--- src/rtl/dr_req_arbiter.sv ---
// dr_req_arbiter: round-robin merge of NPORTS L2 request channels into one directory-bank request channel.
// Optional build macro DR_REQ_ARB_STATS_EN adds saturating per-port grant counters and a stall counter.
package dr_req_arbiter_pkg;
    typedef struct packed {
        logic [4:0]  nid;
        logic [5:0]  l2id;
        logic [2:0]  cmd;
        logic [49:0] paddr;
    } I_l2todr_req_type;
endpackage

module dr_req_arbiter
    import dr_req_arbiter_pkg::*;
#(
    parameter int NPORTS = 4,
    parameter int PW     = $clog2(NPORTS)
) (
    input  logic                                       clk,
    input  logic                                       reset,
    input  logic [NPORTS-1:0]                          in_valid,
    output logic [NPORTS-1:0]                          in_retry,
    input  logic [NPORTS*$bits(I_l2todr_req_type)-1:0] in_req,
    output logic                                       out_valid,
    input  logic                                       out_retry,
    output I_l2todr_req_type                           out_req,
    output logic [PW-1:0]                              out_port
`ifdef DR_REQ_ARB_STATS_EN
    ,
    output logic [NPORTS*16-1:0]                       stat_grant_cnt,
    output logic [15:0]                                stat_stall_cnt
`endif
);
    localparam int RW = $bits(I_l2todr_req_type);

    logic [NPORTS-1:0] r_buf_v;
    I_l2todr_req_type  r_buf_d [NPORTS];
    logic              r_out_valid;
    I_l2todr_req_type  r_out_req;
    logic [PW-1:0]     r_out_port;
    logic [PW-1:0]     r_last_grant;

    logic              w_out_free;
    logic [NPORTS-1:0] w_grant;
    logic [NPORTS-1:0] w_acc;
    logic              w_found;
    logic [PW-1:0]     w_gidx;

    assign w_out_free = ~r_out_valid | ~out_retry;
    assign in_retry   = r_buf_v & ~w_grant;
    assign w_acc      = in_valid & ~in_retry;

    // Arbitration: scan from the port after the last winner, wrapping at NPORTS-1.
    always_comb begin
        logic [PW:0] idx;
        w_grant = '0;
        w_found = 1'b0;
        w_gidx  = '0;
        idx     = '0;
        if (w_out_free) begin
            for (int k = 1; k <= NPORTS; k++) begin
                idx = {1'b0, r_last_grant} + (PW+1)'(k);
                if (idx >= (PW+1)'(NPORTS)) idx = idx - (PW+1)'(NPORTS);
                if (!w_found && r_buf_v[idx[PW-1:0]]) begin
                    w_found                 = 1'b1;
                    w_gidx                  = idx[PW-1:0];
                    w_grant[idx[PW-1:0]]    = 1'b1;
                end
            end
        end
    end

    // Input buffer stage: a granted entry may be refilled on the same edge.
    always_ff @(posedge clk) begin
        if (reset) begin
            r_buf_v <= '0;
        end else begin
            r_buf_v <= (r_buf_v & ~w_grant) | w_acc;
        end
    end

    always_ff @(posedge clk) begin
        for (int i = 0; i < NPORTS; i++) begin
            if (w_acc[i]) r_buf_d[i] <= in_req[i*RW +: RW];
        end
    end

    // Output stage: holds while the bank retries; last_grant moves only with a grant.
    always_ff @(posedge clk) begin
        if (reset) begin
            r_out_valid  <= 1'b0;
            r_out_req    <= '0;
            r_out_port   <= '0;
            r_last_grant <= PW'(NPORTS-1);
        end else if (w_out_free) begin
            r_out_valid <= w_found;
            if (w_found) begin
                r_out_req    <= r_buf_d[w_gidx];
                r_out_port   <= w_gidx;
                r_last_grant <= w_gidx;
            end
        end
    end

    assign out_valid = r_out_valid;
    assign out_req   = r_out_req;
    assign out_port  = r_out_port;

`ifdef DR_REQ_ARB_STATS_EN
    logic [15:0] r_grant_cnt [NPORTS];
    logic [15:0] r_stall_cnt;

    function automatic logic [15:0] sat_inc(input logic [15:0] v);
        return (v == 16'hFFFF) ? v : v + 16'd1;
    endfunction

    always_ff @(posedge clk) begin
        if (reset) begin
            for (int i = 0; i < NPORTS; i++) r_grant_cnt[i] <= '0;
            r_stall_cnt <= '0;
        end else begin
            for (int i = 0; i < NPORTS; i++) begin
                if (w_grant[i]) r_grant_cnt[i] <= sat_inc(r_grant_cnt[i]);
            end
            if (r_out_valid && out_retry) r_stall_cnt <= sat_inc(r_stall_cnt);
        end
    end

    always_comb begin
        stat_grant_cnt = '0;
        for (int i = 0; i < NPORTS; i++) stat_grant_cnt[i*16 +: 16] = r_grant_cnt[i];
    end

    assign stat_stall_cnt = r_stall_cnt;
`endif

endmodule

--- config.mk ---
export PLATFORM = ihp-sg13g2
export DESIGN_NAME = dr_req_arbiter
export DESIGN_NICKNAME = d
export VERILOG_FILES = /design/src/rtl/dr_req_arbiter.sv
export SDC_FILE = /design/constraint.sdc
export NUM_CORES = 1
export LEC_CHECK = 0
export BUFFER_PORTS_ARGS = -buffer_cell sg13g2_buf_2
export CAP_MARGIN = 20
export CORE_UTILIZATION = 60
export CTS_BUF_LIST = sg13g2_buf_4
export DETAILED_ROUTE_END_ITERATION = 7
export HOLD_SLACK_MARGIN = 0.03
export PLACE_DENSITY = 0.95
export SYNTH_ARGS = -nofsm -noshare
export SYNTH_HDL_FRONTEND = slang
export SYNTH_SLANG_ARGS = --single-unit
--- constraint.sdc ---
create_clock -name clk -period 3.6 [get_ports clk]
set_input_delay 0.54 -clock clk [delete_from_list [all_inputs] [get_ports clk]]
set_output_delay 0.54 -clock clk [all_outputs]
set_load 0.02 [all_outputs]
# Word-level counts from Yosys, hierarchy flattened

Memory sizes are Yosys's and may differ from the RTL's. A register that Yosys moved wholly into a read port is not among the register bits.
Index checks and enable logic that the tools add are counted.

Output and inout port bits: 71
Input port bits: 263
Memories kept: 1
Memory bits (writable): 256
Register bits after elaboration: 9

Muxes and demuxes: 53
Reductions and logical operators: 11
Order comparisons: 12
Bitwise operators: 11
Add/subtract/negate cells: 8

Memory list:

| name    | depth | width | rd ports | clocked after memory_dff | write ports | line | RTL |
|---|---|---|---|---|---|---|---|
| r_buf_d | 4     | 64    | 1        | 1                        | 4           | 36   | `I_l2todr_req_type r_buf_d [NPORTS];` |

Operators with widths:

| cell                                                                                | count |
|---|---|
| 4-bit 2-to-1 mux                                                                    | 8 |
| 2-bit 2-to-1 mux                                                                    | 13 |
| 1-bit 2-to-1 mux                                                                    | 24 |
| 4-bit OR                                                                            | 4 |
| 3-bit greater-or-equal comparator, second input constant                            | 4 |
| 2-bit by 3-bit less-than comparator with 1-bit output, second input constant        | 4 |
| 4-bit bitwise AND                                                                   | 2 |
| 1-bit binary-select mux with 2-bit select                                           | 4 |
| 1-bit demux with 2-bit select                                                       | 4 |
| 2-bit by 1-bit greater-or-equal comparator with 1-bit output, second input constant | 4 |
| 4-bit inverter                                                                      | 2 |
| 2-bit by 1-bit subtractor with 2-bit output, second input constant                  | 4 |
| 1-bit logical AND                                                                   | 7 |
| 2-bit by 2-bit adder with 3-bit output, second input constant                       | 2 |
| 2-bit by 1-bit adder with 3-bit output, second input constant                       | 1 |
| 2-bit by 3-bit adder with 3-bit output, second input constant                       | 1 |
| 1-bit logical NOT                                                                   | 3 |
| 1-bit inverter                                                                      | 2 |
| 2-bit AND reduction                                                                 | 1 |
| 1-bit OR                                                                            | 1 |

# Depth between registers and ports, before layout

Gate-level depths: netlist of the first run.

Depth in word-level cells: 26
Mapped depth: 11
Depth with buffers taken out: 6

# Worst setup path before layout of the first run

No wires, ideal clock.

Path type: input to output
From: input out_retry
To: output in_retry[2]
Buffers on the path: 0
Arrival: 0.946 ns
Data required time: 3.060 ns
Cell stages on the path: 4
Setup slack: 2.114 ns
Path through: nand2_1 > o21ai_1 > o21ai_1 > inv_1

Longest elaborated chain between the ends: 5

Ends and longest elaborated chain:

| what               | line | RTL |
|---|---|---|
| start: declaration | 24   | `input logic out_retry,` |
| 1-bit inverter     | 48   | `assign w_out_free = ~r_out_valid \| ~out_retry;` |
| 1-bit OR           | 48   |  |
| 4-bit 2-to-1 mux   | 59   | `if (w_out_free) begin` |
| 4-bit inverter     | 49   | `assign in_retry = r_buf_v & ~w_grant;` |
| 4-bit bitwise AND  | 49   |  |
| end: declaration   | 21   | `output logic [NPORTS-1:0] in_retry,` |

Every way passes these cells.

==> impl_metrics.py, run 1 <==
metrics = {
    "critical_path": {
        "critPathRequiredTime_ns": 3.88,
        "crit_start": "r_last_grant[1]",
        "rrSetupSlack_ns": 1.32,
        "crit_type": "flop to flop",
        "path_max_fanout": 8,
        "worstSetupStartpointType": "flop",
        "end_kind": "flop",
        "rr_worst_depth": 9,
        "r2r_end": "r_buf_d[3][10]",
        "rr_startpoint": "r_last_grant[1]",
        "arrival_ns": 2.56,
        "worstSetupEndpoint": "r_buf_d[3][10]",
    },
    "place": {
        "dp_hpwl_um": 49200,
        "place_area_mm2": 0.0320,
        "gp_congestion": 0.577,
        "io_buffers": 333,
    },
    "timing": {
        "fmax_mhz": 438,
        "finalCritPeriodShare": 0.634,
        "drv_fanout": 0,
        "worst_pin_slew_ns": 0.713,
        "finalClockSkew_ns": 0.0195,
        "setup_viol": 0,
        "finalHoldViolCount": 0,
        "rsz0062_at_grt": "no",
        "final_max_slew_viol_count": 0,
        "period_minus_slack_ns": 2.28,
        "tns_ns": 0,
        "hold_ws_ns": 0.286,
        "relSlewSlack": 0.716,
    },
    "cts": {
        "cts_resized": 0,
        "clk_pin_slew_ns": 0.05,
        "cts-root-buf": "buf_4",
        "cts_sinks": 329,
        "postCtsSetupRepairBufs": 0,
        "worstSkewPairLatency_ns": 0.41,
        "cts_buffer_depth": 3,
        "htree_levels": 3,
        "cts_tree": "done",
        "ctsHoldBuffers": 0,
        "cts-buffers-inserted": 64,
    },
    "cells_and_area": {
        "nNetsFinal": 2204,
        "fin_area_mm2": 0.0332,
        "layout-drive-gt1-share": 0.213,
        "filler_cell_count": 1719,
        "diodes": 0,
        "syn_to_final_growth_pct": 21.7,
    },
    "synthesis": {
        "synthCells": 1190,
        "ys_ff_latch": 329,
        "synthMuxAreaShare": 0.214,
        "synthSimpleGateAreaFrac": 0.0443,
        "synth_xor_area_frac": 0,
        "syn-mean-instance-area_um2": 22.9,
        "ys_seq_area_frac": 0.592,
        "synth_comb_area_leader": "multiplexers",
        "yosysWarnings": 1,
        "synth_area_mm2": 0.0272,
        "synth_compound_area_frac": 0.0837,
        "synth_cell_types": 27,
    },
    "floorplan": {
        "tap_cells": 0,
        "die_area_mm2": 0.0615,
        "start_util": 0.616,
        "placementRows": 55,
        "dieHeight_um": 248,
        "num_io_pins": 334,
        "die_w_um": 248,
        "core_area_mm2": 0.0442,
    },
    "hold_path": {
        "worst_hold_startpoint": "out_req[25]",
        "hp-class": "flop to flop",
    },
    "drt": {
        "drt_iter0_markers": 758,
        "final_antenna_net_count": 0,
        "routed_wl_um": 60800,
        "vias": 10968,
        "wl_per_cell_um": 30.8,
        "routed_via_density": 5.57,
        "drc": 0,
        "dr.pass1.iters": 5,
    },
    "outcome": {
        "outcome": "finished clean",
    },
    "global_route": {
        "grt.overflow.total": 0,
        "first_global_vias": 11558,
        "antenna_found_initial": 0,
        "grt_use_total": 0.128,
        "grt_max_degree": 9,
        "grt_first_pass_wirelength_um": 89900,
    },
    "power_and_ir_drop": {
        "peakVddDrop_uv": 4320,
        "power_density_mw_per_mm2": 261,
        "power.static_leakage_nw": 930,
    },
    "job": {
        "maxCapViolCount": 0,
    },
}
[power breakdown]
| part | switching [mW] | internal [mW] |
|---|---|---|
| sequential | 0.219 | 5.56 |
| combinational | 0.665 | 0.655 |
| clock | 0.871 | 0.696 |
[critical path, stage by stage (launching register included)]
cell	delay, ns
dfrbpq_1	0.20
buf_1	0.15
inv_1	0.12
a21oi_1	0.10
nor2_1	0.07
o21ai_1	0.09
a21oi_1	0.57
buf_1	0.33
buf_1	0.29
mux2_1	0.23
[synthesized netlist by cell type]
| cell | number | share of area |
|---|---|---|
| dfrbpq_1 | 329 | 0.59 |
| mux2_1 | 321 | 0.21 |
| o21ai_1 | 139 | 0.046 |
| inv_1 | 77 | 0.015 |
| nand2_1 | 73 | 0.019 |
| nor2_1 | 69 | 0.018 |
| a21o_1 | 63 | 0.029 |
| buf_4 | 38 | 0.020 |
| buf_2 | 18 | 0.0060 |
| a21oi_1 | 17 | 0.0057 |
| buf_8 | 14 | 0.012 |
| buf_16 | 7 | 0.012 |
| and2_1 | 4 | 0.0013 |
| buf_1 | 3 | 0.00080 |
| or2_1 | 3 | 0.0010 |
| a221oi_1 | 2 | 0.0011 |
| a22oi_1 | 2 | 0.00080 |
| nand3b_1 | 2 | 0.00093 |
| a21oi_2 | 1 | 0.00053 |
| nand2_2 | 1 | 0.00040 |
| nand2b_1 | 1 | 0.00033 |
| nor2_2 | 1 | 0.00040 |
| nor2b_1 | 1 | 0.00033 |
| nor3_1 | 1 | 0.00033 |
| nor3_2 | 1 | 0.00060 |
| nor4_2 | 1 | 0.00080 |
| tiehi | 1 | 0.00027 |
[worst min path at each step]
stage / to / slack, ns / cells after the start
2_1_floorplan: r_buf_d[2][41] / 0.30 / 1
3_3_place_gp: out_req[24] / 0.27 / 2
3_5_place_dp: out_req[12] / 0.28 / 2
4_1_cts: out_port[0] / 0.29 / 2
5_1_grt: out_port[0] / 0.26 / 2
6_report: out_req[25] / 0.29 / 2
[per-stage QoR]
stage	setup slack, ns	std cells	util	power, mW
floorplan	2.11	1518	-	6.72
global placement	1.38	1875	0.724	7.06
detailed placement	1.27	1875	0.724	7.13
CTS	1.36	1970	0.750	8.65
global route	1.20	1970	0.750	8.95
finish	1.32	1970	0.750	8.67
[state kept, by name (all words and copies together) (netlist names)]
name          flops
out_req          64
r_buf_d         256
r_last_grant      2
out_port          2
r_buf_v           4
out_valid         1
[routing by layer]
metal / vias up / wire length (µm) / GRT usage
Metal5: - / 36 / 0
Metal4: 4 / 2610 / 0.00685
Metal3: 380 / 26000 / 0.195
Metal2: 5033 / 32200 / 0.326
Metal1: 5551 / - / -
[cell usage in the layout (no fill, tap or decap)]
| master | n |
|---|---|
| o21ai_1 | 139 |
| nand2b_1 | 1 |
| a21oi_1 | 17 |
| nor3_2 | 1 |
| buf_2 | 339 |
| inv_1 | 97 |
| nor4_2 | 1 |
| dfrbpq_1 | 329 |
| buf_1 | 98 |
| nor2_1 | 69 |
| buf_4 | 65 |
| inv_2 | 8 |
| tiehi | 329 |
| nor3_1 | 1 |
| nand2_2 | 1 |
| nor2b_1 | 1 |
| inv_4 | 2 |
| a221oi_1 | 2 |
| or2_1 | 3 |
| a22oi_1 | 2 |
| mux2_1 | 321 |
| and2_1 | 4 |
| a21oi_2 | 1 |
| nor2_2 | 1 |
| nand2_1 | 73 |
| nand3b_1 | 2 |
| a21o_1 | 63 |
[logic make-up (layout without fill, tap and decap cells)]
family / count (synthesis) / in the layout
flops: 329 / 329
mux: 321 / 321
compound gates: 224 / 224
simple gates: 158 / 158
buf+inv: 157 / 609
other cells: 1 / 329
[cell type report]
cell class | count | area [µm²] | area share
multi-input cells | 703 | 9310 | 0.281
inverters | 77 | 419 | 0.0126
clock buffers | 65 | 943 | 0.0285
tie cells | 329 | 2390 | 0.0720
clock inverters | 30 | 189 | 0.00569
flip-flops and latches | 329 | 16100 | 0.486
repair buffers | 437 | 3790 | 0.114
Note: power is estimated with default switching activity, not from simulation.
==> inputs of run 2 (changes only) <==
--- a/config.mk
+++ b/config.mk
@@ -7,11 +7,11 @@
 export LEC_CHECK = 0
 export BUFFER_PORTS_ARGS = -buffer_cell sg13g2_buf_2
 export CAP_MARGIN = 20
-export CORE_UTILIZATION = 60
+export CORE_UTILIZATION = 51
 export CTS_BUF_LIST = sg13g2_buf_4
 export DETAILED_ROUTE_END_ITERATION = 7
 export HOLD_SLACK_MARGIN = 0.03
-export PLACE_DENSITY = 0.95
+export PLACE_DENSITY = 0.9
 export SYNTH_ARGS = -nofsm -noshare
 export SYNTH_HDL_FRONTEND = slang
 export SYNTH_SLANG_ARGS = --single-unit
==> constraint.sdc (replaced) <==
create_clock -name clk -period 2 [get_ports clk]
set_input_delay 0.3 -clock clk [delete_from_list [all_inputs] [get_ports clk]]
set_output_delay 0.3 -clock clk [all_outputs]
set_load 0.02 [all_outputs]
==> run 2 against run 1 <==
  * Wire length is 2.1% lower
  * Maximum frequency is 25% higher
  * Sequential power is 80% higher
  * Setup slack worse by 1.1 ns
  * Highest routed layer is now Metal4
  * Clock power is 83% higher
  * Cell count is 2.1% higher
  * Critical path type unchanged
==> impl_metrics.py, run 2 (same netlist as run 1, synthesis figures left out) <==
metrics = {
    "outcome": {
        "outcome": "finished clean",
    },
    "power_and_ir_drop": {
        "peakVddDrop_uv": 9510,
        "power_density_mw_per_mm2": 466,
        "p_seq_frac": 0.662,
        "power.static_leakage_nw": 1390,
        "p_int_mw": 12.5,
        "p_comb_frac": 0.154,
        "clock_power_share": 0.184,
        "switching_power_mw": 3.17,
        "switching_share": 0.202,
    },
    "cells_and_area": {
        "final_util": 0.644,
        "layout-drive-gt1-share": 0.220,
        "syn_to_final_growth_pct": 23.6,
        "multi_input_area_mm2": 0.00931,
        "layout_commonest_cell": "buf_2",
        "nNetsFinal": 2236,
        "filler_cell_count": 2443,
        "diodes": 0,
        "final_cell_mix": "buf_2, dfrbpq_1, tiehi",
        "regMostFlops": "r_buf_d",
        "largest_reg_flops": 256,
        "regArea_mm2": 0.0161,
    },
    "cts": {
        "clk_pin_slew_ns": 0.05,
        "cts-buffers-inserted": 65,
        "cts-root-buf": "buf_4",
        "cts_sinks": 329,
        "worstSkewPairLatency_ns": 0.41,
        "cts_tree": "done",
        "cts_buffer_depth": 3,
        "postCtsSetupRepairBufs": 0,
        "cts_resized": 0,
        "htree_levels": 3,
    },
    "drt": {
        "drc": 0,
        "metal4_length_um": 1990,
        "routed_via_density": 5.33,
        "final_antenna_net_count": 0,
        "wl_metal3_um": 25200,
        "metal2_length_um": 32300,
        "wl_per_cell_um": 29.6,
        "vias": 10726,
        "drt_iter0_markers": 629,
        "dr.pass1.iters": 5,
        "routed_wl_um": 59500,
    },
    "place": {
        "dp_hpwl_um": 49000,
        "gp_congestion": 0.569,
        "io_buffers": 333,
    },
    "timing": {
        "rsz0062_at_grt": "no",
        "fmax_mhz": 549,
        "setup_viol": 0,
        "finalCritPeriodShare": 0.912,
        "drv_fanout": 0,
        "finalHoldViolCount": 0,
        "period_minus_slack_ns": 1.82,
        "worst_pin_slew_ns": 0.284,
        "final_max_slew_viol_count": 0,
        "finalClockSkew_ns": 0.0219,
        "relSlewSlack": 0.887,
        "tns_ns": 0,
    },
    "global_route": {
        "grt.overflow.total": 0,
        "first_global_vias": 11373,
        "grt_max_degree": 9,
        "antenna_found_initial": 0,
        "grt_use_total": 0.107,
        "grt_first_pass_wirelength_um": 86300,
    },
    "hold_path": {
        "hp-class": "primary input to flop",
    },
    "critical_path": {
        "end_kind": "flop",
        "critPathRequiredTime_ns": 2.28,
        "crit_type": "flop to flop",
        "path_max_fanout": 8,
        "worstSetupStartpointType": "flop",
        "arrival_ns": 2.11,
    },
    "floorplan": {
        "start_util": 0.521,
        "die_w_um": 266,
        "placementRows": 60,
        "die_area_mm2": 0.0708,
        "num_io_pins": 334,
        "dieHeight_um": 266,
        "core_area_mm2": 0.0523,
        "tap_cells": 0,
    },
    "job": {
        "maxCapViolCount": 0,
    },
}
==> run 2: cell types whose count changed in the layout (fill, tap and decap cells not counted) <==
cell,before,now
dlygate4sd3_1,0,10
buf_2,339,347
inv_2,8,15
inv_1,97,103
buf_4,65,70
buf_8,0,5
buf_1,98,101
inv_4,2,0
==> run 2: final timing paths <==
| check | slack [ns] | cells after the start | from | end |
|---|---|---|---|---|
| worst min register to register | 0.29 | 2 | out_req[9] | out_req[9] |
| worst max-delay path | 0.18 | 9 | r_buf_v[1] | out_req[11] |
| worst max register to register | 0.18 | 9 | r_buf_v[1] | out_req[11] |
| worst min-delay path | 0.08 | 2 | in_req[102] | r_buf_d[1][38] |
==> run 2: per-layer routing <==
metal   GRT usage  part of all wire  up-vias
Metal1          -                 -     5624
Metal5          0                 0        -
Metal2      0.269              0.54     4834
Metal3      0.164              0.42      268
Metal4    0.00359             0.033        0
==> run 2: final cells by class <==
type,count,area share
Sequential cell,329,0.479
Multi-Input combinational cell,703,0.277
Clock inverter,41,0.00744
Clock buffer,65,0.0280
Timing Repair Buffer,468,0.126
Tie cell,329,0.0709
Inverter,77,0.0125
==> run 2: timing repair <==
item / CTS / global route
endpoints found under the hold margin: 2 / 9
hold buffers: 1 / 9
setup endpoints to repair: 0 / 0
==> run 2: through the flow <==
step	hold WS (ns)	instance area [µm²]	std cells	setup slack [ns]	total power, mW
2_1_floorplan	0.297	29600	1518	0.690	12.1
3_3_place_gp	0.272	32300	1895	0.307	12.8
3_5_place_dp	0.275	32300	1896	0.228	12.9
4_1_cts	0.0495	33500	2003	0.189	15.7
5_1_grt	0.0304	33700	2012	0.0354	16.2
6_report	0.0808	33700	2012	0.177	15.7
==> run 2: power groups by stage <==
stage               combinational [mW]  clock [mW]  sequential [mW]
global placement                  2.31           0             10.5
finish                            2.42        2.88             10.4
detailed placement                2.38           0             10.5
floorplan                         1.62           0             10.5
global route                      2.62        3.12             10.5
CTS                               2.40        2.88             10.4
==> run 2: worst max-delay path, cell delays in order, from the launching register on <==
cell	delay, ns
dfrbpq_1	0.21
buf_1	0.16
nor2b_1	0.16
a21oi_1	0.05
o21ai_1	0.24
nand2_2	0.31
buf_4	0.19
buf_1	0.17
nor2_1	0.13
o21ai_1	0.08
==> inputs of run 3 (changes only) <==
--- a/config.mk
+++ b/config.mk
@@ -11,7 +11,8 @@
 export CTS_BUF_LIST = sg13g2_buf_4
 export DETAILED_ROUTE_END_ITERATION = 7
 export HOLD_SLACK_MARGIN = 0.03
-export PLACE_DENSITY = 0.9
+export PLACE_DENSITY = 0.8
 export SYNTH_ARGS = -nofsm -noshare
 export SYNTH_HDL_FRONTEND = slang
 export SYNTH_SLANG_ARGS = --single-unit
+export TNS_END_PERCENT = 20
==> run 3 against run 2 <==
  * Wire length fell by 0.39%
  * Sequential cell count did not move
  * Core utilization grew 1.4 points
  * Clock skew decreased by 0.0024 ns
  * Setup slack better by 0.0073 ns
  * Design area increased by 2.2%
  * Clock power hardly changed
  * Maximum frequency increased by 0.40%
  * Count of clock-buffer cells in the layout stayed put
  * Sequential power about the same
==> impl_metrics.py, run 3 (same netlist as run 1, synthesis figures left out) <==
metrics = {
    "timing": {
        "setup_viol": 0,
        "rsz0062_at_grt": "no",
        "period_minus_slack_ns": 1.82,
        "tns_ns": 0,
        "finalClockSkew_ns": 0.0195,
        "finalHoldViolCount": 0,
        "fmax_mhz": 551,
        "relSlewSlack": 0.872,
        "finalCritPeriodShare": 0.908,
        "final_max_slew_viol_count": 0,
        "worst_pin_slew_ns": 0.321,
        "drv_fanout": 0,
    },
    "global_route": {
        "grt_first_pass_wirelength_um": 84500,
        "first_global_vias": 11368,
        "antenna_found_initial": 0,
        "grt_max_degree": 9,
        "grt_use_total": 0.105,
        "grt.overflow.total": 0,
    },
    "power_and_ir_drop": {
        "power.static_leakage_nw": 1350,
        "p_seq_frac": 0.661,
        "clock_power_share": 0.182,
        "switching_power_mw": 3.16,
        "p_comb_frac": 0.157,
        "peakVddDrop_uv": 11000,
        "switching_share": 0.201,
        "p_int_mw": 12.6,
        "power_density_mw_per_mm2": 457,
    },
    "floorplan": {
        "die_w_um": 266,
        "dieHeight_um": 266,
        "core_area_mm2": 0.0523,
        "start_util": 0.521,
        "tap_cells": 0,
        "num_io_pins": 334,
        "placementRows": 60,
        "die_area_mm2": 0.0708,
    },
    "cells_and_area": {
        "layout-drive-gt1-share": 0.219,
        "nNetsFinal": 2286,
        "layout_commonest_cell": "buf_2",
        "syn_to_final_growth_pct": 26.3,
        "final_cell_mix": "buf_2, dfrbpq_1, tiehi",
        "regMostFlops": "r_buf_d",
        "largest_reg_flops": 256,
        "diodes": 0,
        "fin_area_mm2": 0.0344,
        "filler_cell_count": 2409,
    },
    "cts": {
        "worstSkewPairLatency_ns": 0.42,
        "cts_tree": "done",
        "cts-buffers-inserted": 65,
        "cts_resized": 0,
        "cts_buffer_depth": 3,
        "postCtsSetupRepairBufs": 0,
        "cts-root-buf": "buf_4",
        "htree_levels": 3,
        "ctsHoldBuffers": 1,
        "cts_sinks": 329,
        "clk_pin_slew_ns": 0.05,
    },
    "critical_path": {
        "path_cells": "buf_1 -> inv_1 -> a21oi_1 -> a21oi_1 -> buf_1 -> buf_1 -> o21ai_1 -> a21o_1 -> o21ai_1",
        "crit_type": "flop to flop",
        "cp_common_cell": "buf_1",
        "critPathRequiredTime_ns": 2.28,
        "rr_worst_depth": 9,
        "max_stage_delay_ns": 0.28,
        "rr_startpoint": "r_last_grant[1]",
        "arrival_ns": 2.09,
        "cpMaxStageDelayCell": "a21oi_1",
        "path_max_fanout": 8,
        "end_kind": "flop",
        "worstSetupStartpointType": "flop",
        "worstSetupEndpoint": "out_req[45]",
        "r2r_end": "out_req[45]",
        "crit_start": "r_last_grant[1]",
        "rrSetupSlack_ns": 0.18,
    },
    "outcome": {
        "outcome": "finished clean",
    },
    "place": {
        "io_buffers": 333,
        "gp_congestion": 0.562,
        "place_area_mm2": 0.0325,
        "dp_hpwl_um": 47700,
    },
    "hold_path": {
        "holdPathStages": 3,
        "hp-class": "primary input to flop",
    },
    "drt": {
        "final_antenna_net_count": 0,
        "wl_per_cell_um": 28.8,
        "drc": 0,
        "routed_wl_um": 59300,
        "vias": 10720,
        "dr.pass1.iters": 5,
        "drt_iter0_markers": 566,
        "routed_via_density": 5.21,
    },
    "job": {
        "maxCapViolCount": 0,
    },
}
[run 3: cell count changes in the layout (fill, tap and decap cells not counted)]
cell / delta
inv_1: -2
inv_2: -4
inv_4: +1
buf_4: -1
dlygate4sd3_1: +37
buf_2: +8
buf_8: +4
buf_1: +2
[run 3: worst min path at each step]
stage | start | endpoint | slack [ns]
detailed placement | out_req[34] | out_req[34] | 0.28
floorplan | r_buf_d[2][41] | r_buf_d[2][41] | 0.30
finish | in_valid[1] | r_buf_v[1] | 0.07
global route | in_req[236] | r_buf_d[3][44] | 0.03
global placement | out_req[21] | out_req[21] | 0.27
CTS | in_valid[0] | r_buf_v[0] | 0.03
[run 3: metal layers]
| layer | track usage | wire, µm |
|---|---|---|
| Metal5 | 0 | 0 |
| Metal3 | 0.166 | 25500 |
| Metal4 | 0.00499 | 1850 |
| Metal2 | 0.257 | 32000 |
[run 3: layout make-up]
type                            instances  area, µm²  share of cell area
Clock buffer                           65        943              0.0274
Timing Repair Buffer                  518       5010               0.145
Inverter                               77        419              0.0122
Clock inverter                         36        221             0.00643
Multi-Input combinational cell        703       9310               0.271
Sequential cell                       329      16100               0.468
Tie cell                              329       2390              0.0694
[run 3: worst max-delay path, delay by kind of cell, from the launching register on]
family	cells	cell delay, ns
buffers and inverters	4	0.80
AO/OA/AOI/OAI	5	0.68
flip-flops	1	0.19
[run 3: power by group through the flow]
stage | logic (mW) | registers, mW | clock network [mW]
floorplan | 1.62 | 10.5 | 0
global placement | 2.35 | 10.5 | 0
detailed placement | 2.39 | 10.5 | 0
CTS | 2.41 | 10.4 | 2.88
global route | 2.68 | 10.5 | 3.14
finish | 2.47 | 10.4 | 2.87
[run 3: metrics by stage]
stage | cells | hold WS (ns) | utilization | total power, mW | worst slack, ns
4_1_cts | 2011 | 0.0331 | 0.644 | 15.7 | 0.205
6_report | 2057 | 0.0737 | 0.658 | 15.7 | 0.184
3_5_place_dp | 1909 | 0.277 | 0.621 | 12.9 | 0.234
3_3_place_gp | 1909 | 0.271 | 0.621 | 12.8 | 0.295
2_1_floorplan | 1518 | 0.297 | - | 12.1 | 0.690
5_1_grt | 2057 | 0.0271 | 0.658 | 16.3 | 0.0346
